The PDK used here is ASAP7 with modified .lib files: the timing, capacitance and power values were changed, while the .lef, .gds and wire RC files are unchanged. All results below are for the modified .lib, and differ from what the original PDK gives.

===== src/rtl/demux_pkg.sv =====
// Shared constants and types for the 1-to-16 registered distributor.
// Channel count, select width and the one-hot select decode.
package demux_pkg;

  localparam int NUM_CH = 16;
  localparam int SEL_W  = 4;

  typedef logic [SEL_W-1:0] sel_t;

  // One-hot decode of a channel index.
  function automatic logic [NUM_CH-1:0] sel_dec(sel_t sel);
    logic [NUM_CH-1:0] oh;
    oh = '0;
    oh[sel] = 1'b1;
    return oh;
  endfunction

endpackage


===== src/rtl/demux_slot.sv =====
// One output channel: a single-entry holding register.
// A write wins over a drain so refill and drain can share a cycle.
module demux_slot #(
  parameter int W = 32
) (
  input  logic         clk,
  input  logic         reset,
  input  logic         wr_en,
  input  logic [W-1:0] wr_data,
  input  logic         rd_ready,
  output logic         valid,
  output logic [W-1:0] data
);

  // Occupancy: set on write, cleared on drain without refill.
  always_ff @(posedge clk or posedge reset) begin
    if (reset)
      valid <= 1'b0;
    else if (wr_en)
      valid <= 1'b1;
    else if (rd_ready)
      valid <= 1'b0;
  end

  // Payload: captured on write, otherwise keeps its last value.
  always_ff @(posedge clk or posedge reset) begin
    if (reset)
      data <= '0;
    else if (wr_en)
      data <= wr_data;
  end

endmodule


===== src/rtl/demux1to16_reg.sv =====
// Registered 1-to-16 distributor with per-channel valid/ready.
// Select decode, addressed-channel ready mux and output packing.
module demux1to16_reg
  import demux_pkg::*;
#(
  parameter int W = 32
) (
  input  logic              clk,
  input  logic              reset,
  input  logic              in_valid,
  output logic              in_ready,
  input  logic [SEL_W-1:0]  in_sel,
  input  logic [W-1:0]      in_data,
  output logic [NUM_CH-1:0] out_valid,
  input  logic [NUM_CH-1:0] out_ready,
  output logic [NUM_CH*W-1:0] out_data
);

  logic              accept;
  logic [NUM_CH-1:0] wr_en;

  // Only the addressed channel decides whether the word fits.
  always_comb begin
    in_ready = ~out_valid[in_sel] | out_ready[in_sel];
    accept   = in_valid & in_ready;
    wr_en    = accept ? sel_dec(sel_t'(in_sel)) : '0;
  end

  for (genvar i = 0; i < NUM_CH; i++) begin : g_ch
    demux_slot #(
      .W (W)
    ) u_slot (
      .clk      (clk),
      .reset    (reset),
      .wr_en    (wr_en[i]),
      .wr_data  (in_data),
      .rd_ready (out_ready[i]),
      .valid    (out_valid[i]),
      .data     (out_data[i*W +: W])
    );
  end

endmodule

===== config.mk =====
export PLATFORM = asap7
export DESIGN_NAME = demux1to16_reg
export DESIGN_NICKNAME = d
export VERILOG_FILES = /design/src/rtl/demux_pkg.sv /design/src/rtl/demux_slot.sv /design/src/rtl/demux1to16_reg.sv
export SDC_FILE = /design/constraint.sdc
export NUM_CORES = 1
export LEC_CHECK = 0
export BUFFER_PORTS_ARGS = -buffer_cell BUFx4_ASAP7_75t_R
export CELL_PAD_IN_SITES_DETAIL_PLACEMENT = 1
export CELL_PAD_IN_SITES_GLOBAL_PLACEMENT = 1
export CORE_UTILIZATION = 46
export CORNER = TC
export CTS_BUF_LIST = BUFx8_ASAP7_75t_R
export DETAILED_ROUTE_END_ITERATION = 10
export GPL_ROUTABILITY_DRIVEN = 0
export PLACE_DENSITY_LB_ADDON = 0.1
export SKIP_LAST_GASP = 1
export SYNTH_ARGS = -nofsm -noshare
export SYNTH_HDL_FRONTEND = slang
export SYNTH_HIERARCHICAL = 1
export SYNTH_MINIMUM_KEEP_SIZE = 0
export SYNTH_SLANG_ARGS = --single-unit
export TC_NLDM_LIB_FILES = /design/modified/asap7sc7p5t_AO_RVT_TT_nldm_211120.lib /design/modified/asap7sc7p5t_INVBUF_RVT_TT_nldm_220122.lib /design/modified/asap7sc7p5t_OA_RVT_TT_nldm_211120.lib /design/modified/asap7sc7p5t_SIMPLE_RVT_TT_nldm_211120.lib /design/modified/asap7sc7p5t_SEQ_RVT_TT_nldm_220123.lib

===== constraint.sdc =====
# times in ps, capacitances in fF
create_clock -name clk -period 330 [get_ports clk]
set_clock_uncertainty 5 [all_clocks]
set_input_delay 66 -clock clk [delete_from_list [all_inputs] [get_ports clk]]
set_output_delay 66 -clock clk [all_outputs]
set_load 2 [all_outputs]

===== asap7_excerpts/config.mk =====
# From asap7/config.mk (excerpt)
# A value set with ?= is a default, which the design's own settings replace.
export DONT_USE_CELLS          = *x1p*_ASAP7* *xp*_ASAP7*
export DONT_USE_CELLS          += SDF* ICG*
export IO_PLACER_H             ?= M4
export IO_PLACER_V             ?= M5
export MIN_ROUTING_LAYER       ?= M2
export MIN_CLK_ROUTING_LAYER   ?= M4
export MAX_ROUTING_LAYER       ?= M7

===== asap7_excerpts/tech.lef =====
# From asap7/lef/asap7_tech_1x_201209.lef (excerpt)
LAYER M1
  TYPE ROUTING ;
  DIRECTION VERTICAL ;
  PITCH 0.036 ;
  WIDTH 0.018 ;
END M1
LAYER M2
  TYPE ROUTING ;
  DIRECTION HORIZONTAL ;
  WIDTH 0.018 ;
  PITCH 0.045 0.036 ;
END M2
LAYER M3
  TYPE ROUTING ;
  DIRECTION VERTICAL ;
  PITCH 0.036 ;
  WIDTH 0.018 ;
END M3
LAYER M4
  TYPE ROUTING ;
  DIRECTION HORIZONTAL ;
  PITCH 0.048 ;
  WIDTH 0.024 ;
END M4
LAYER M5
  TYPE ROUTING ;
  DIRECTION VERTICAL ;
  PITCH 0.048 ;
  WIDTH 0.024 ;
END M5
LAYER M6
  TYPE ROUTING ;
  DIRECTION HORIZONTAL ;
  PITCH 0.064 ;
  WIDTH 0.032 ;
END M6
LAYER M7
  TYPE ROUTING ;
  DIRECTION VERTICAL ;
  PITCH 0.064 ;
  WIDTH 0.032 ;
  TYPE ROUTING ;
  DIRECTION VERTICAL ;
END M7
# From asap7/lef/asap7sc7p5t_28_R_1x_220121a.lef (excerpt)
SITE asap7sc7p5t
  CLASS CORE ;
  SIZE 0.054 BY 0.270 ;
END asap7sc7p5t

===== asap7_excerpts/setRC.tcl =====
# From asap7/setRC.tcl (excerpt)
# Resistance in kohm and capacitance in fF, per um of wire. Final timing uses extracted values instead.
set_layer_rc -layer M2 -resistance 4.62311E-02 -capacitance 1.84542E-01
set_layer_rc -layer M3 -resistance 3.63251E-02 -capacitance 1.53955E-01
set_layer_rc -layer M4 -resistance 2.03083E-02 -capacitance 1.89434E-01
set_layer_rc -layer M5 -resistance 1.93005E-02 -capacitance 1.71593E-01
set_layer_rc -layer M6 -resistance 1.18619E-02 -capacitance 1.76146E-01
set_layer_rc -layer M7 -resistance 1.25311E-02 -capacitance 1.47030E-01
set_wire_rc -signal -resistance 3.23151E-02 -capacitance 1.73323E-01
set_wire_rc -clock -resistance 5.13971E-02 -capacitance 1.44549E-01

===== asap7_excerpts/modified/cells.lib =====
/* Modified .lib (not the original ASAP7 values) */
/* Excerpt of the modified library that the flow read. Cells: for some kinds of gate, the type with
   the most instances after synthesis of run 1. Some cells of the worst setup path after synthesis
   of run 1 are included. Some of that path's arcs have their delay table, with only the index
   points near the path's slews and loads. Where several tables fit an arc's edges, the slowest sets
   its delay; tables that set no delay on this path are left out. Further tables are examples, with
   their first few index points only. Units and nominal conditions, the same in each file, are given
   once. Everything else is left out. */
/* /design/modified/asap7sc7p5t_AO_RVT_TT_nldm_211120.lib (modified) */
library (asap7sc7p5t_AO_RVT_TT_nldm_211120) {
  delay_model : table_lookup;
  capacitive_load_unit (1,ff);
  leakage_power_unit : "1pW";
  time_unit : "1ps";
  voltage_unit : "1V";
  input_threshold_pct_fall : 50;
  input_threshold_pct_rise : 50;
  nom_voltage : 0.7;
  output_threshold_pct_fall : 50;
  output_threshold_pct_rise : 50;
  slew_lower_threshold_pct_fall : 10;
  slew_lower_threshold_pct_rise : 10;
  slew_upper_threshold_pct_fall : 90;
  slew_upper_threshold_pct_rise : 90;
  lu_table_template (delay_template_7x7_x1) {
    variable_1 : input_net_transition;
    variable_2 : total_output_net_capacitance;
  }
  cell (AO21x1_ASAP7_75t_R) {
    area : 0.08748;
    leakage_power () {
      value : 151.666;
    }
    pin (Y) {
      direction : output;
      function : "(A1 * A2) + (B)";
      timing () {
        related_pin : "A1";
        timing_sense : positive_unate;
        timing_type : combinational;
        cell_rise (delay_template_7x7_x1) {
          index_1 ("5, 10, 20");
          index_2 ("0.72, 1.44, 2.88");
          values ( \
            "19.0162, 22.7486, 29.5307", \
            "20.2798, 24.0104, 30.7863", \
            "22.6008, 26.3353, 33.125" \
          );
        }
      }
    }
    pin (A1) {
      direction : input;
      capacitance : 0.556025;
    }
    pin (A2) {
      direction : input;
      capacitance : 0.57002;
    }
    pin (B) {
      direction : input;
      capacitance : 0.570737;
    }
  }
}
/* /design/modified/asap7sc7p5t_INVBUF_RVT_TT_nldm_220122.lib (modified) */
library (asap7sc7p5t_INVBUF_RVT_TT_nldm_211120) {
  lu_table_template (delay_template_7x7_x1) {
    variable_1 : input_net_transition;
    variable_2 : total_output_net_capacitance;
  }
  cell (BUFx12f_ASAP7_75t_R) {
    area : 0.26244;
    leakage_power () {
      value : 1710.76;
    }
    pin (Y) {
      direction : output;
      function : "A";
    }
    pin (A) {
      direction : input;
      capacitance : 2.6006;
    }
  }
  cell (BUFx2_ASAP7_75t_R) {
    area : 0.0729;
    pin (Y) {
      direction : output;
      function : "A";
      timing () {
        related_pin : "A";
        timing_sense : positive_unate;
        timing_type : combinational;
        cell_fall (delay_template_7x7_x1) {
          index_1 ("5, 10");
          index_2 ("2.88, 5.76");
          values ( \
            "17.4293, 21.6922", \
            "18.812, 23.0754" \
          );
        }
      }
    }
    pin (A) {
      direction : input;
      capacitance : 0.59305;
    }
  }
  cell (INVx1_ASAP7_75t_R) {
    area : 0.04374;
    leakage_power () {
      value : 85.4352;
    }
    pin (Y) {
      direction : output;
      function : "!A";
      timing () {
        related_pin : "A";
        timing_sense : negative_unate;
        timing_type : combinational;
        cell_rise (delay_template_7x7_x1) {
          index_1 ("5, 10, 20");
          index_2 ("0.72, 1.44");
          values ( \
            "5.38758, 7.67618", \
            "6.7855, 9.0604", \
            "9.0427, 11.9095" \
          );
        }
      }
    }
    pin (A) {
      direction : input;
      capacitance : 0.502142;
    }
  }
}
/* /design/modified/asap7sc7p5t_OA_RVT_TT_nldm_211120.lib (modified) */
library (asap7sc7p5t_OA_RVT_TT_nldm_211120) {
  lu_table_template (delay_template_7x7_x1) {
    variable_1 : input_net_transition;
    variable_2 : total_output_net_capacitance;
  }
  power_lut_template (power_template_7x7_x1) {
    variable_1 : input_transition_time;
    variable_2 : total_output_net_capacitance;
  }
  cell (OA211x2_ASAP7_75t_R) {
    area : 0.11664;
    pin (Y) {
      direction : output;
      function : "(A1 * B * C) + (A2 * B * C)";
      timing () {
        related_pin : "A1";
        timing_sense : positive_unate;
        timing_type : combinational;
        cell_fall (delay_template_7x7_x1) {
          index_1 ("10, 20, 40");
          index_2 ("1.44, 2.88");
          values ( \
            "29.2843, 32.7837", \
            "31.3692, 34.8871", \
            "35.7904, 39.2626" \
          );
        }
      }
      timing () {
        related_pin : "C";
        timing_sense : positive_unate;
        timing_type : combinational;
        when : "(A1 * A2 * B)";
        cell_fall (delay_template_7x7_x1) {
          index_1 ("10, 20");
          index_2 ("1.44, 2.88, 5.76");
          values ( \
            "34.3966, 38.0265, 43.7582", \
            "37.4726, 41.0985, 46.8036" \
          );
        }
      }
    }
    pin (A1) {
      direction : input;
      capacitance : 0.42464;
    }
    pin (A2) {
      direction : input;
      capacitance : 0.44971;
    }
    pin (B) {
      direction : input;
      capacitance : 0.342616;
    }
    pin (C) {
      direction : input;
      capacitance : 0.351875;
    }
  }
  cell (OA21x2_ASAP7_75t_R) {
    area : 0.10206;
    leakage_power () {
      value : 279.181;
    }
    pin (Y) {
      direction : output;
      function : "(A1 * B) + (A2 * B)";
      internal_power () {
        related_pin : "B";
        when : "(!A1 * A2)";
        rise_power (power_template_7x7_x1) {
          index_1 ("5, 10");
          index_2 ("1.44, 2.88");
          values ( \
            "0.142455, 0.149339", \
            "0.139418, 0.146094" \
          );
        }
      }
    }
    pin (A1) {
      direction : input;
      capacitance : 0.482575;
    }
    pin (A2) {
      direction : input;
      capacitance : 0.508855;
    }
    pin (B) {
      direction : input;
      capacitance : 0.498209;
    }
  }
  cell (OA33x2_ASAP7_75t_R) {
    area : 0.1458;
    pin (Y) {
      direction : output;
      function : "(A1 * B1) + (A1 * B2) + (A1 * B3) + (A2 * B1) + (A2 * B2) + (A2 * B3) + (A3 * B1) + (A3 * B2) + (A3 * B3)";
      timing () {
        related_pin : "A2";
        timing_sense : positive_unate;
        timing_type : combinational;
        when : "(!A1 * !A3 * B1 * B2 * B3)";
        cell_fall (delay_template_7x7_x1) {
          index_1 ("5, 10, 20");
          index_2 ("1.44, 2.88");
          values ( \
            "35.807, 39.6299", \
            "36.932, 40.7547", \
            "39.0891, 42.9097" \
          );
        }
      }
    }
    pin (A1) {
      direction : input;
      capacitance : 0.448705;
    }
    pin (A2) {
      direction : input;
      capacitance : 0.422672;
    }
    pin (A3) {
      direction : input;
      capacitance : 0.478884;
    }
    pin (B1) {
      direction : input;
      capacitance : 0.47751;
    }
    pin (B2) {
      direction : input;
      capacitance : 0.460645;
    }
    pin (B3) {
      direction : input;
      capacitance : 0.509009;
    }
  }
}
/* /design/modified/asap7sc7p5t_SIMPLE_RVT_TT_nldm_211120.lib (modified) */
library (asap7sc7p5t_SIMPLE_RVT_TT_nldm_211120) {
  lu_table_template (delay_template_7x7_x1) {
    variable_1 : input_net_transition;
    variable_2 : total_output_net_capacitance;
  }
  power_lut_template (power_template_7x7_x1) {
    variable_1 : input_transition_time;
    variable_2 : total_output_net_capacitance;
  }
  cell (AND2x2_ASAP7_75t_R) {
    area : 0.08748;
    leakage_power () {
      value : 314.551;
    }
    pin (Y) {
      direction : output;
      function : "(A * B)";
      timing () {
        related_pin : "A";
        timing_sense : positive_unate;
        timing_type : combinational;
        cell_rise (delay_template_7x7_x1) {
          index_1 ("5, 10");
          index_2 ("1.44, 2.88");
          values ( \
            "12.9503, 15.3383", \
            "13.7575, 16.1383" \
          );
        }
      }
    }
    pin (A) {
      direction : input;
      capacitance : 0.420494;
    }
    pin (B) {
      direction : input;
      capacitance : 0.4579;
    }
  }
  cell (NAND2x1_ASAP7_75t_R) {
    area : 0.08748;
    leakage_power () {
      value : 145.977;
    }
    pin (Y) {
      direction : output;
      function : "(!A) + (!B)";
      timing () {
        related_pin : "A";
        timing_sense : negative_unate;
        timing_type : combinational;
        cell_rise (delay_template_7x7_x1) {
          index_1 ("5, 10, 20");
          index_2 ("0.72, 1.44");
          values ( \
            "6.95266, 8.93867", \
            "8.10197, 10.1532", \
            "10.553, 12.5655" \
          );
        }
      }
      internal_power () {
        related_pin : "B";
        rise_power (power_template_7x7_x1) {
          index_1 ("5, 10, 20");
          index_2 ("0.72, 1.44, 2.88");
          values ( \
            "0.190017, 0.197576, 0.203698", \
            "0.182542, 0.188464, 0.195314", \
            "0.175147, 0.179653, 0.186478" \
          );
        }
      }
    }
    pin (A) {
      direction : input;
      capacitance : 0.802048;
    }
    pin (B) {
      direction : input;
      capacitance : 0.802168;
    }
  }
  cell (NOR2x1_ASAP7_75t_R) {
    area : 0.08748;
    leakage_power () {
      value : 148.534;
    }
    pin (Y) {
      direction : output;
      function : "(!A * !B)";
      timing () {
        related_pin : "A";
        timing_sense : negative_unate;
        timing_type : combinational;
        cell_rise (delay_template_7x7_x1) {
          index_1 ("5, 10");
          index_2 ("0.72, 1.44");
          values ( \
            "6.2674, 8.16202", \
            "7.28277, 9.19235" \
          );
        }
      }
    }
    pin (A) {
      direction : input;
      capacitance : 0.831129;
    }
    pin (B) {
      direction : input;
      capacitance : 0.844259;
    }
  }
  cell (OR2x2_ASAP7_75t_R) {
    area : 0.08748;
    leakage_power () {
      value : 150.186;
    }
    pin (Y) {
      direction : output;
      function : "(A) + (B)";
    }
    pin (A) {
      direction : input;
      capacitance : 0.395239;
    }
    pin (B) {
      direction : input;
      capacitance : 0.406196;
    }
  }
  cell (OR4x1_ASAP7_75t_R) {
    area : 0.10206;
    pin (Y) {
      direction : output;
      function : "(A) + (B) + (C) + (D)";
      timing () {
        related_pin : "A";
        timing_sense : positive_unate;
        timing_type : combinational;
        cell_fall (delay_template_7x7_x1) {
          index_1 ("10, 20");
          index_2 ("1.44, 2.88");
          values ( \
            "25.996, 30.6895", \
            "27.6568, 32.3318" \
          );
        }
      }
    }
    pin (A) {
      direction : input;
      capacitance : 0.465016;
    }
    pin (B) {
      direction : input;
      capacitance : 0.430447;
    }
    pin (C) {
      direction : input;
      capacitance : 0.427266;
    }
    pin (D) {
      direction : input;
      capacitance : 0.442441;
    }
  }
  cell (TIEHIx1_ASAP7_75t_R) {
    area : 0.04374;
    leakage_power () {
      value : 1.49062;
    }
    pin (H) {
      direction : output;
      function : "1";
    }
  }
}
/* /design/modified/asap7sc7p5t_SEQ_RVT_TT_nldm_220123.lib (modified) */
library (asap7sc7p5t_SEQ_RVT_TT_nldm_220123) {
  lu_table_template (delay_template_7x7) {
    variable_1 : input_net_transition;
    variable_2 : total_output_net_capacitance;
  }
  power_lut_template (passive_power_template_7x1) {
    variable_1 : input_transition_time;
  }
  cell (DFFASRHQNx1_ASAP7_75t_R) {
    area : 0.37908;
    leakage_power () {
      value : 401.091;
    }
    pin (QN) {
      direction : output;
      function : "IQN";
      timing () {
        related_pin : "CLK";
        timing_sense : non_unate;
        timing_type : rising_edge;
        cell_rise (delay_template_7x7) {
          index_1 ("5, 10, 20");
          index_2 ("0.72, 1.44");
          values ( \
            "53.3374, 58.7315", \
            "55.1311, 60.5234", \
            "58.6207, 64.031" \
          );
        }
      }
    }
    pin (CLK) {
      direction : input;
      capacitance : 0.379577;
      internal_power () {
        when : "(!D * !RESETN * !SETN * !QN)";
        rise_power (passive_power_template_7x1) {
          index_1 ("5, 10, 20");
          values ( \
            "0.178899, 0.176952, 0.173683" \
          );
        }
      }
    }
    pin (D) {
      direction : input;
      capacitance : 0.460577;
    }
    pin (RESETN) {
      direction : input;
      capacitance : 0.606628;
    }
    pin (SETN) {
      direction : input;
      capacitance : 0.885149;
    }
    ff (IQN,IQNN) {
      clear : "!SETN";
      clocked_on : "CLK";
      next_state : "!D";
      preset : "!RESETN";
    }
  }
}

(results with the modified .lib)
# ---- The excerpt's cells in the synthesized netlist of run 1
# cell_type count total_area_um2
set synth_cells_by_type {}
lappend synth_cells_by_type {INVx1 563 24.626}
lappend synth_cells_by_type {NAND2x1 530 46.364}
lappend synth_cells_by_type {DFFASRHQNx1 528 200.154}
lappend synth_cells_by_type {OA21x2 517 52.765}
lappend synth_cells_by_type {BUFx12f 48 12.597}
lappend synth_cells_by_type {BUFx2 21 1.531}
lappend synth_cells_by_type {OA211x2 19 2.216}
lappend synth_cells_by_type {TIEHIx1 16 0.700}
lappend synth_cells_by_type {AND2x2 10 0.875}
lappend synth_cells_by_type {NOR2x1 4 0.350}
lappend synth_cells_by_type {OR2x2 4 0.350}
lappend synth_cells_by_type {OR4x1 2 0.204}
lappend synth_cells_by_type {AO21x1 2 0.175}
lappend synth_cells_by_type {OA33x2 1 0.146}
lappend synth_cells_by_type {{other types (10)} 97 9.492}
lappend synth_cells_by_type {total 2362 352.544}

# ---- Slew, load and delay along the worst setup path after synthesis of run 1
# OpenSTA, ideal clock, no wires.
dict set report synth_launch {
  kind {in2out}
  port_arrival_ps 66.0
}
# cell_type pins edges input_slew_ps fanout load_fF arc_delay_ps
set synth_path_arcs {}
lappend synth_path_arcs {BUFx2 A->Y fall->fall 0.0 10 5.64 20.1}
lappend synth_path_arcs {OA211x2 A1->Y fall->fall 18.8 2 0.85 29.7}
lappend synth_path_arcs {OA33x2 A2->Y fall->fall 12.1 1 0.34 34.5}
lappend synth_path_arcs {OA211x2 C->Y fall->fall 11.5 1 0.46 32.4}
lappend synth_path_arcs {OR4x1 A->Y fall->fall 10.9 1 2.00 28.0}
dict set report synth_capture {
  arrival_ps 210.7
  required_ps 259.0
  slack_ps 48.3
}

(results with the modified .lib)
==> reports/results.ini, run 1 <==
[clock_tree]
cts_max_level = 2
clkSinkCount = 528
cts-root-buf = BUFx8
cts_buffers = 53
clk_path_buf_depth = 3
clock_latency_ps = 72
clkTransAtPathRegs_ps = 12
cts_tree = done

[final_layout]
mostFrequentLayoutCells = BUFx4, INVx1, NAND2x1
drive_gt1_share_pct = 37.3
area_growth_pct = 26.5
layout_commonest_cell = BUFx4
nNetsFinal = 3532
fin_cells = 3769
seqCellArea_sq_um = 200
nFillCells = 5548
diodes = 0
multiInputGateArea_sq_um = 107

[synth]
yosysUniqueCellTypes = 24
synth_comb_area_leader = compound AO/OA/AOI/OAI gates
synthFlopType = DFFASRHQNx1
synthSimpleGateAreaFrac_pct = 14.1
synth-compound-area-share_pct = 16.2
synth_top_cell_area_share_pct = 56.8
async_reset_ff_share_pct = 100
postSynthCellCount = 2362
synthTopCellsByArea = DFFASRHQNx1, OA21x2, NAND2x1
synthAdderAreaFrac_pct = 0
yosys_warnings = 48
synth-seq-cells = 528
netlist_area_sq_um = 353
avgSynthCellArea_sq_um = 0.149
synthXorXnorAreaFrac_pct = 0
yosysSeqAreaShare_pct = 56.8
yosys.area.top_type = DFFASRHQNx1

[critical_path]
cp_max_fo = 2
worstSetupPathType = reg -> out
end_kind = output pin
reg2reg_from = g_ch[0].u_slot/valid
worst_ep_required_time_ps = 259
crit_arrival_ps = 308
critPathLaunchType = flop
cp-startpoint = g_ch[7].u_slot/valid

[grt]
overflow = 0
grt_pass1_wl_um = 14500
grt_pass1_vias = 23400
grt.total_usage_pct = 13.3
grt_max_degree = 49

[routing]
wl_per_cell_um = 2.64
wl_m2_um = 3400
vias = 25200
m3_wirelength_um = 4990
wirelength_um = 9960
first_pass_iters = 4
antenna_left = 0
drtIter0Drc = 460
drc = 0
vias_per_cell = 6.69
routed-wl-m4_um = 1210

[hold_path]
min_from = out_ready[4]
hold_path.class = in -> reg

[timing]
hold_viol_final = 0
period_share_pct = 115
rsz0062_at_grt = true
slew_headroom_pct = 32.7
worstMarginPinSlew_ps = 215
setup_viol = 1
fmax_ghz = 2.64
fin_crit_ps = 379
drv_slew = 0
fin_ws_ps = -48.9

[run]
maxCapViolCount = 0

[place]
pre_cts_slack_ps = -2.42
io_buffers = 583
dp_cells = 3659
dp_hpwl_um = 7570

[die]
dieHeight_um = 29.7
fp.dieArea_sq_um = 881
rows = 102
fp.dieW_um = 29.7
pin_count = 584
start_util_pct = 46.3
core_area_sq_um = 761

[power_and_ir_drop]
power_density_nw_per_um2 = 11400
vdd_drop_max_uv = 4540
power_leakage_nw = 591

[outcome]
violations = negative setup slack
status = complete, but fails checks

==> sequential cells by signal, indices dropped and copies added, names as in the netlist <==
name               flops
g_ch.u_slot/data     512
g_ch.u_slot/valid     16
==> worst paths after layout <==
| check | to | slack (ps) | cells past startpoint |
|---|---|---|---|
| min in group asynchronous | g_ch[4].u_slot/data[4] | 23 | 2 |
| setup / recovery | in_ready | -49 | 7 |
| hold / removal | g_ch[4].u_slot/valid | 13 | 3 |
| hold reg to reg | g_ch[10].u_slot/valid | 50 | 1 |
| max in group asynchronous | g_ch[15].u_slot/data[27] | 203 | 3 |
| setup reg to reg | g_ch[1].u_slot/data[9] | 26 | 9 |
==> cell usage after synthesis (3+ instances only) <==
cell,instances
NAND2x1,530
AND4x1,4
BUFx2,21
OR2x2,4
BUFx4f,16
OA211x2,19
INVx3,16
TIEHIx1,16
AND3x1,4
OR3x1,3
BUFx3,32
AND5x1,3
AND2x2,10
OAI21x1,17
BUFx12f,48
NOR2x1,4
DFFASRHQNx1,528
INVx1,563
OA21x2,517
==> kinds of logic after synthesis <==
kind of cell           after synthesis
other                               16
DFF                                528
buffers and inverters              697
AOI/OAI and AO/OA                  556
and+or+nand+nor                    565
==> repair_timing <==
item | in CTS | in global routing
hold endpoints to repair | 16 | 0
setup buffers | 3 | 0
hold buffers | 16 | 0
setup endpoints to repair | 1 | 1
resized for setup | 2 | 0
pin swaps | 4 | 2
==> per-stage QoR <==
stage	hold slack [ps]	TNS [ps]	area, sq um	utilization (%)	total power [mW]
2_1_floorplan	48.4	0	375	-	2.94
3_3_place_gp	50.0	-2.15	431	56.6	3.87
3_5_place_dp	50.5	-2.42	431	56.6	3.91
4_1_cts	6.12	-56.5	446	58.6	5.13
5_1_grt	6.56	-58.7	446	58.6	5.30
6_report	13.2	-48.9	446	58.6	5.10
==> cell type report <==
class                           count  share of cell area, %
Tap cell                          256                   1.67
Multi-Input combinational cell   1121                   24.0
Sequential cell                   528                   44.9
Clock inverter                     21                  0.310
Timing Repair Buffer              666                   15.5
Clock buffer                       70                   2.75
Tie cell                          528                   5.18
Inverter                          579                   5.78
==> layer usage <==
| metal | part of all wire [%] | global-route usage, % |
|---|---|---|
| M7 | 0 | 0 |
| M6 | 0 | 0 |
| M2 | 34 | 29.8 |
| M5 | 3.6 | 2.96 |
| M4 | 12 | 4.36 |
| M3 | 50 | 28.1 |
==> critical path, cell delays in order (launching register included) <==
cell and delay (ps):
DFFASRHQNx1 63, INVx1 17, NAND2x1 7, OA211x2 32, OA33x2 35, OA211x2 31
OR4x1 30, BUFx4f 18
==> power by group <==
part	switching [mW]	internal, mW
clock network	0.592	0.631
logic	0.956	1.05
registers	0.280	1.60
No activity file was read; power rests on OpenSTA's default activity.
==> inputs of run 2 (changes only) <==
- MAX_ROUTING_LAYER: default -> M5
(results with the modified .lib)
==> run 2 against run 1 <==
Compared with the run above:
- the run still ends with negative setup slack unresolved
- power is 0.56% lower
- first-iteration DRC count grew 23%
- combinational power is essentially flat
- final cell count rose by 0.21%
- critical path type unchanged
- hold slack lost 0.53 ps
- wire length increased by 0.72%
==> reports/results.ini, run 2 (synthesized netlist as in run 1, its figures left out) <==
[power_and_ir_drop]
power_density_nw_per_um2 = 11400  ; about the same
power_leakage_nw = 592  ; was 591 nW
p_total_mw = 5.08  ; was 5.10 mW
vdd_drop_max_uv = 4770  ; was 4540 uV

[grt]
grtUsagem2_pct = 30.0  ; was 29.8%
grtUsagem4_pct = 4.75  ; was 4.36%
grt-busiest-layer = M2  ; unchanged
grt_pass1_vias = 23700  ; was 23400
grt_pass1_wl_um = 14700  ; was 14500 um
use_m3_pct = 28.5  ; was 28.1%
grt_max_degree = 40  ; was 49
grt.total_usage_pct = 17.6  ; was 13.3%
overflow = 0  ; unchanged

[final_layout]
drive_gt1_share_pct = 37.4  ; was 37.3%
largest_register_ffs = 512  ; unchanged
top_regs = g_ch.u_slot/data x512, g_ch.u_slot/valid x16  ; unchanged
layout_commonest_cell = BUFx4  ; unchanged
diodes = 0  ; unchanged
nNetsFinal = 3537  ; was 3532
fin_area_sq_um = 446  ; about the same
mostFrequentLayoutCells = BUFx4, INVx1, NAND2x1  ; unchanged
regMostFlops = g_ch.u_slot/data  ; unchanged
area_growth_pct = 26.5  ; about the same

[timing]
period_share_pct = 115  ; about the same
setup_tns_ps = -48.9  ; about the same
fin_crit_ps = 379  ; about the same
hold_viol_final = 0  ; unchanged
fmax_ghz = 2.64  ; about the same
setup_viol = 1  ; unchanged
fin_ws_ps = -48.9  ; about the same
worstMarginPinSlew_ps = 216  ; was 215 ps
slew_headroom_pct = 32.5  ; was 32.7%
rsz0062_at_grt = true  ; unchanged
drv_slew = 0  ; unchanged

[critical_path]
worstSetupPathType = reg -> out  ; unchanged
critPathLaunchType = flop  ; unchanged
r2r_end = g_ch[2].u_slot/data[7]  ; was g_ch[1].u_slot/data[9]
reg2reg_setup_slack_ps = 30  ; was 26 ps
crit_arrival_ps = 308  ; about the same
cp_max_fo = 2  ; unchanged
end_kind = output pin  ; unchanged
reg2reg_depth = 9  ; unchanged
worst_ep_required_time_ps = 259  ; about the same
reg2reg_from = g_ch[0].u_slot/valid  ; unchanged

[die]
pin_count = 584  ; unchanged
fp.dieW_um = 29.7  ; unchanged
dieHeight_um = 29.7  ; unchanged
core_area_sq_um = 761  ; unchanged
fp.dieArea_sq_um = 881  ; unchanged
rows = 102  ; unchanged
start_util_pct = 46.3  ; unchanged

[clock_tree]
cts_max_level = 2  ; unchanged
clk_path_buf_depth = 3  ; unchanged
clkTransAtPathRegs_ps = 13  ; was 12 ps
clock_latency_ps = 72  ; about the same
cts-root-buf = BUFx8  ; unchanged
cts_tree = done  ; unchanged
cts_buffers = 53  ; unchanged
clkSinkCount = 528  ; unchanged

[run]
maxCapViolCount = 0  ; unchanged

[routing]
vias = 25300  ; was 25200
antenna_left = 0  ; unchanged
vias_per_cell = 6.70  ; was 6.69
wl_per_cell_um = 2.66  ; was 2.64 um
drtIter0Drc = 564  ; was 460
wirelength_um = 10000  ; was 9960 um
first_pass_iters = 4  ; unchanged
drc = 0  ; unchanged

[hold_path]
min_from = out_ready[6]  ; was out_ready[4]
hold_path.class = in -> reg  ; unchanged
hold-path-endpoint = g_ch[6].u_slot/valid  ; was g_ch[4].u_slot/valid
hold_depth = 3  ; unchanged

[place]
io_buffers = 583  ; unchanged
placed_area_sq_um = 431  ; about the same
dp_hpwl_um = 7620  ; was 7570 um

[outcome]
violations = negative setup slack  ; unchanged
status = complete, but fails checks  ; unchanged

run 2: cell count changes in the layout (fill, tap and decap cells not counted), sizes merged:
cell	previous run	this run
INV	599	607
CKINVDC	1	0
BUF	736	737
run 2: routing by layer:
| metal | wire length [um] | share of wire, % |
|---|---|---|
| M5 | 366 | 3.6 |
| M6 | 0 | 0 |
| M2 | 3410 | 34 |
| M4 | 1210 | 12 |
| M7 | 0 | 0 |
| M3 | 5040 | 50 |
run 2: worst max path at each step:
stage / from / to / slack (ps) / cells past startpoint
global route: g_ch[7].u_slot/valid / in_ready / -58 / 7
floorplan: in_sel[0] / in_ready / 48 / 5
detailed placement: in_sel[1] / in_ready / -3 / 8
CTS: g_ch[5].u_slot/valid / in_ready / -55 / 7
finish: g_ch[12].u_slot/valid / in_ready / -49 / 7
global placement: in_sel[1] / in_ready / -2 / 8
run 2: worst max-delay path: stages, from the launching register on:
cell	delay, ps
DFFASRHQNx1	63
INVx1	18
INVx1	11
OA211x2	29
OA33x2	32
OA211x2	32
OR4x1	31
BUFx4f	19
run 2: repair_timing:
item,in CTS,in global routing
gates cloned,0,0
pin swaps,2,1
endpoints found under the setup margin,1,1
hold buffers,16,0
endpoints found under the hold margin,16,0
resized for setup,3,1
setup buffers,4,0
run 2: report_power, final:
part | total (mW) | switching (mW) | leakage [nW] | internal, mW
logic | 2.01 | 0.959 | 416 | 1.05
clock network | 1.19 | 0.592 | 34.9 | 0.598
registers | 1.88 | 0.281 | 141 | 1.60
total | 5.08 | 1.83 | 592 | 3.24
run 2: final cells by class:
type,count,area (sq um)
Fill cell,5541,315
Inverter,579,25.8
Clock buffer,66,11.5
Tap cell,256,7.46
Clock inverter,28,1.47
Timing Repair Buffer,671,69.4
Tie cell,528,23.1
Sequential cell,528,200
Multi-Input combinational cell,1121,107
run 2: stage by stage:
stage	utilization (%)	hold WS [ps]	setup slack [ps]	cells
2_1_floorplan	-	48.4	48.3	2874
3_3_place_gp	56.7	50.0	-1.66	3663
3_5_place_dp	56.7	50.5	-3.01	3663
4_1_cts	58.6	6.19	-54.9	3777
5_1_grt	58.6	6.12	-58.0	3777
6_report	58.6	12.6	-48.9	3777
==> inputs of run 3 (changes only) <==
- CORE_ASPECT_RATIO: default -> 0.5
- SLEW_MARGIN: default -> 20
(results with the modified .lib)
==> run 3 against run 2 <==
Compared with the run above:
- the run still ends with negative setup slack unresolved
- final cell count down 1.9%
- hold slack worse by 0.053 ps
- critical path depth unchanged
- global-route usage down 1.0 points
- worst setup slack better by 7.6 ps
- sequential cell count unchanged
- non-clock buffer count up 13
- wire length down 4.9%
- clock power about the same
- fmax up 2.0%
- final area down 0.50%
- critical path type unchanged
- highest routed layer unchanged
==> reports/results.ini, run 3 (synthesized netlist as in run 1, its figures left out) <==
[grt]
grt_max_degree = 45  ; was 40
grt_pass1_wl_um = 13900  ; was 14700 um
overflow = 0  ; unchanged
grt.total_usage_pct = 16.6  ; was 17.6%
grt_pass1_vias = 23500  ; was 23700

[power_and_ir_drop]
clockPowerShare_pct = 23.2  ; was 23.4%
power_switching_share_pct = 35.9  ; was 36.1%
p_int_mw = 3.22  ; was 3.24 mW
p_sw_mw = 1.80  ; was 1.83 mW
power_density_nw_per_um2 = 11300  ; was 11400 nW/um^2
p_total_mw = 5.02  ; was 5.08 mW
power_leakage_nw = 589  ; was 592 nW
p_seq_share_pct = 37.3  ; was 37.0%
comb_power_share_pct = 39.5  ; was 39.6%
vdd_drop_max_uv = 3070  ; was 4770 uV

[outcome]
status = complete, but fails checks  ; unchanged
violations = negative setup slack  ; unchanged

[clock_tree]
cts_tree = done  ; unchanged
cts-root-buf = BUFx8  ; unchanged
clock_latency_ps = 71  ; was 72 ps
clkSinkCount = 528  ; unchanged
clk_path_buf_depth = 3  ; unchanged
cts_max_level = 2  ; unchanged
clkTransAtPathRegs_ps = 14  ; was 13 ps
cts_buffers = 48  ; was 53

[routing]
first_pass_iters = 5  ; was 4
drc = 0  ; unchanged
wl_per_cell_um = 2.57  ; was 2.66 um
drtIter0Drc = 511  ; was 564
wirelength_um = 9540  ; was 10000 um
wl_m2_um = 3200  ; was 3410 um
vias = 25000  ; was 25300
routed-wl-m4_um = 699  ; was 1210 um
m3_wirelength_um = 5050  ; was 5040 um
vias_per_cell = 6.75  ; was 6.70
antenna_left = 0  ; unchanged

[place]
io_buffers = 583  ; unchanged
placed_area_sq_um = 429  ; was 431 sq um
dp_hpwl_um = 7150  ; was 7620 um
dp_cells = 3594  ; was 3663

[critical_path]
cp_max_fo = 2  ; unchanged
end_kind = output pin  ; unchanged
crit_arrival_ps = 300  ; was 308 ps
crit_chain = INVx2, NAND2x1, OA211x2, OA33x2, OA211x2, OR4x1, BUFx4f  ; was INVx1, INVx1, OA211x2, OA33x2, OA211x2, OR4x1, BUFx4f
max_stage_delay_ps = 66  ; was 63 ps
critPathLaunchType = flop  ; unchanged
worst_ep_required_time_ps = 259  ; about the same
crit_path_frequent_cell = OA211x2
cp-startpoint = g_ch[5].u_slot/valid  ; was g_ch[12].u_slot/valid
path_buf_inv = 2  ; was 3
reg2reg_from = g_ch[1].u_slot/valid  ; was g_ch[0].u_slot/valid
worstSetupPathType = reg -> out  ; unchanged
cp_slowest_cell = DFFASRHQNx1  ; unchanged
crit_family = compound AO/OA/AOI/OAI gates  ; unchanged

[hold_path]
hold_path.class = in -> reg  ; unchanged
min_from = out_ready[8]  ; was out_ready[6]

[run]
maxCapViolCount = 0  ; unchanged

[timing]
drv_slew = 0  ; unchanged
fin_crit_ps = 371  ; was 379 ps
worstMarginPinSlew_ps = 233  ; was 216 ps
fmax_ghz = 2.69  ; was 2.64 GHz
slew_headroom_pct = 27.3  ; was 32.5%
fin_hold_ws_ps = 12.6  ; about the same
period_share_pct = 113  ; was 115%
fin_ws_ps = -41.3  ; was -48.9 ps
rsz0062_at_grt = true  ; unchanged
setup_viol = 1  ; unchanged
hold_viol_final = 0  ; unchanged

[final_layout]
nNetsFinal = 3545  ; was 3537
mostFrequentLayoutCells = BUFx4, INVx1, NAND2x1  ; unchanged
nFillCells = 5541  ; unchanged
diodes = 0  ; unchanged
post-route-util_pct = 58.4  ; was 58.6%
top_regs = g_ch.u_slot/data x512, g_ch.u_slot/valid x16  ; unchanged
area_growth_pct = 25.9  ; was 26.5%
drive_gt1_share_pct = 37.5  ; was 37.4%
regMostFlops = g_ch.u_slot/data  ; unchanged
fin_cells = 3707  ; was 3777
fin_area_sq_um = 444  ; was 446 sq um
layout_commonest_cell = BUFx4  ; unchanged
largest_register_ffs = 512  ; unchanged

[die]
pin_count = 584  ; unchanged
start_util_pct = 46.4  ; was 46.3%
rows = 72  ; was 102
dieHeight_um = 21.6  ; was 29.7 um
fp.dieW_um = 41.2  ; was 29.7 um
core_area_sq_um = 760  ; was 761 sq um
fp.dieArea_sq_um = 888  ; was 881 sq um

==> run 3: cell types whose count changed in the layout (fill, tap and decap cells not counted) <==
| cell | before | now |
|---|---|---|
| CKINVDCx6p67 | 0 | 1 |
| BUFx3 | 31 | 54 |
| INVx4 | 2 | 0 |
| BUFx8 | 66 | 63 |
| INVx1 | 578 | 576 |
| BUFx6f | 40 | 30 |
| INVx3 | 19 | 17 |
==> run 3: path summary, 6_finish.rpt <==
path | end | slack, ps | cells past startpoint
worst max-delay path | in_ready | -41 | 7
worst min-delay path | g_ch[8].u_slot/valid | 13 | 3
worst max register to register | g_ch[6].u_slot/data[11] | 24 | 9
worst min register to register | g_ch[3].u_slot/valid | 50 | 1
max in group asynchronous | g_ch[0].u_slot/data[30] | 196 | 3
min in group asynchronous | g_ch[9].u_slot/data[26] | 15 | 2
==> run 3: power groups by stage <==
stage	Sequential (mW)	Clock [mW]	Combinational [mW]
after global routing	1.90	1.23	2.09
after global placement	1.88	0	1.97
after detailed placement	1.89	0	2.00
after CTS	1.87	1.17	2.01
final	1.87	1.16	1.98
after floorplan	1.84	0	1.10
==> run 3: area by class of cell <==
type,instances,area [sq um],area share (%)
flip-flops and latches,528,200,45.1
multi-input cells,1121,107,24.1
repair buffers,684,70.0,15.8
inverters,579,25.8,5.82
tie cells,528,23.1,5.20
clock buffers,63,11.0,2.48
well taps,181,5.28,1.19
clock inverters,23,1.43,0.322
==> run 3: what timing repair did <==
item | in CTS | in global routing
pin swaps | 2 | 1
endpoints found under the setup margin | 1 | 1
setup buffers | 11 | 0
resized for setup | 3 | 0
hold buffers | 16 | 0
hold endpoints to repair | 16 | 0
==> run 3: metrics by stage <==
stage          setup TNS [ps]  setup WS (ps)
3_5_place_dp                0           2.38
2_1_floorplan               0           48.3
5_1_grt                 -52.9          -52.9
3_3_place_gp                0           2.70
6_report                -41.3          -41.3
4_1_cts                 -48.3          -48.3
==> run 3: layer usage <==
metal  track usage, %  vias to the layer above  part of all wire (%)
M2               26.5                    14200                    33
M1                  -                     8742                     -
M5               4.13                        0                   6.3
M6                  -                        0                     0
M3               28.7                     1509                    53
M4               2.58                      568                   7.3
M7                  -                        -                     0
==> run 3: worst register-to-register path: cells and delay by family, from the launching register on <==
family	cells	stage delay [ps]
buffers and inverters	3	49
and+or+nand+nor	1	7
AOI/OAI and AO/OA	5	161
DFF	1	64
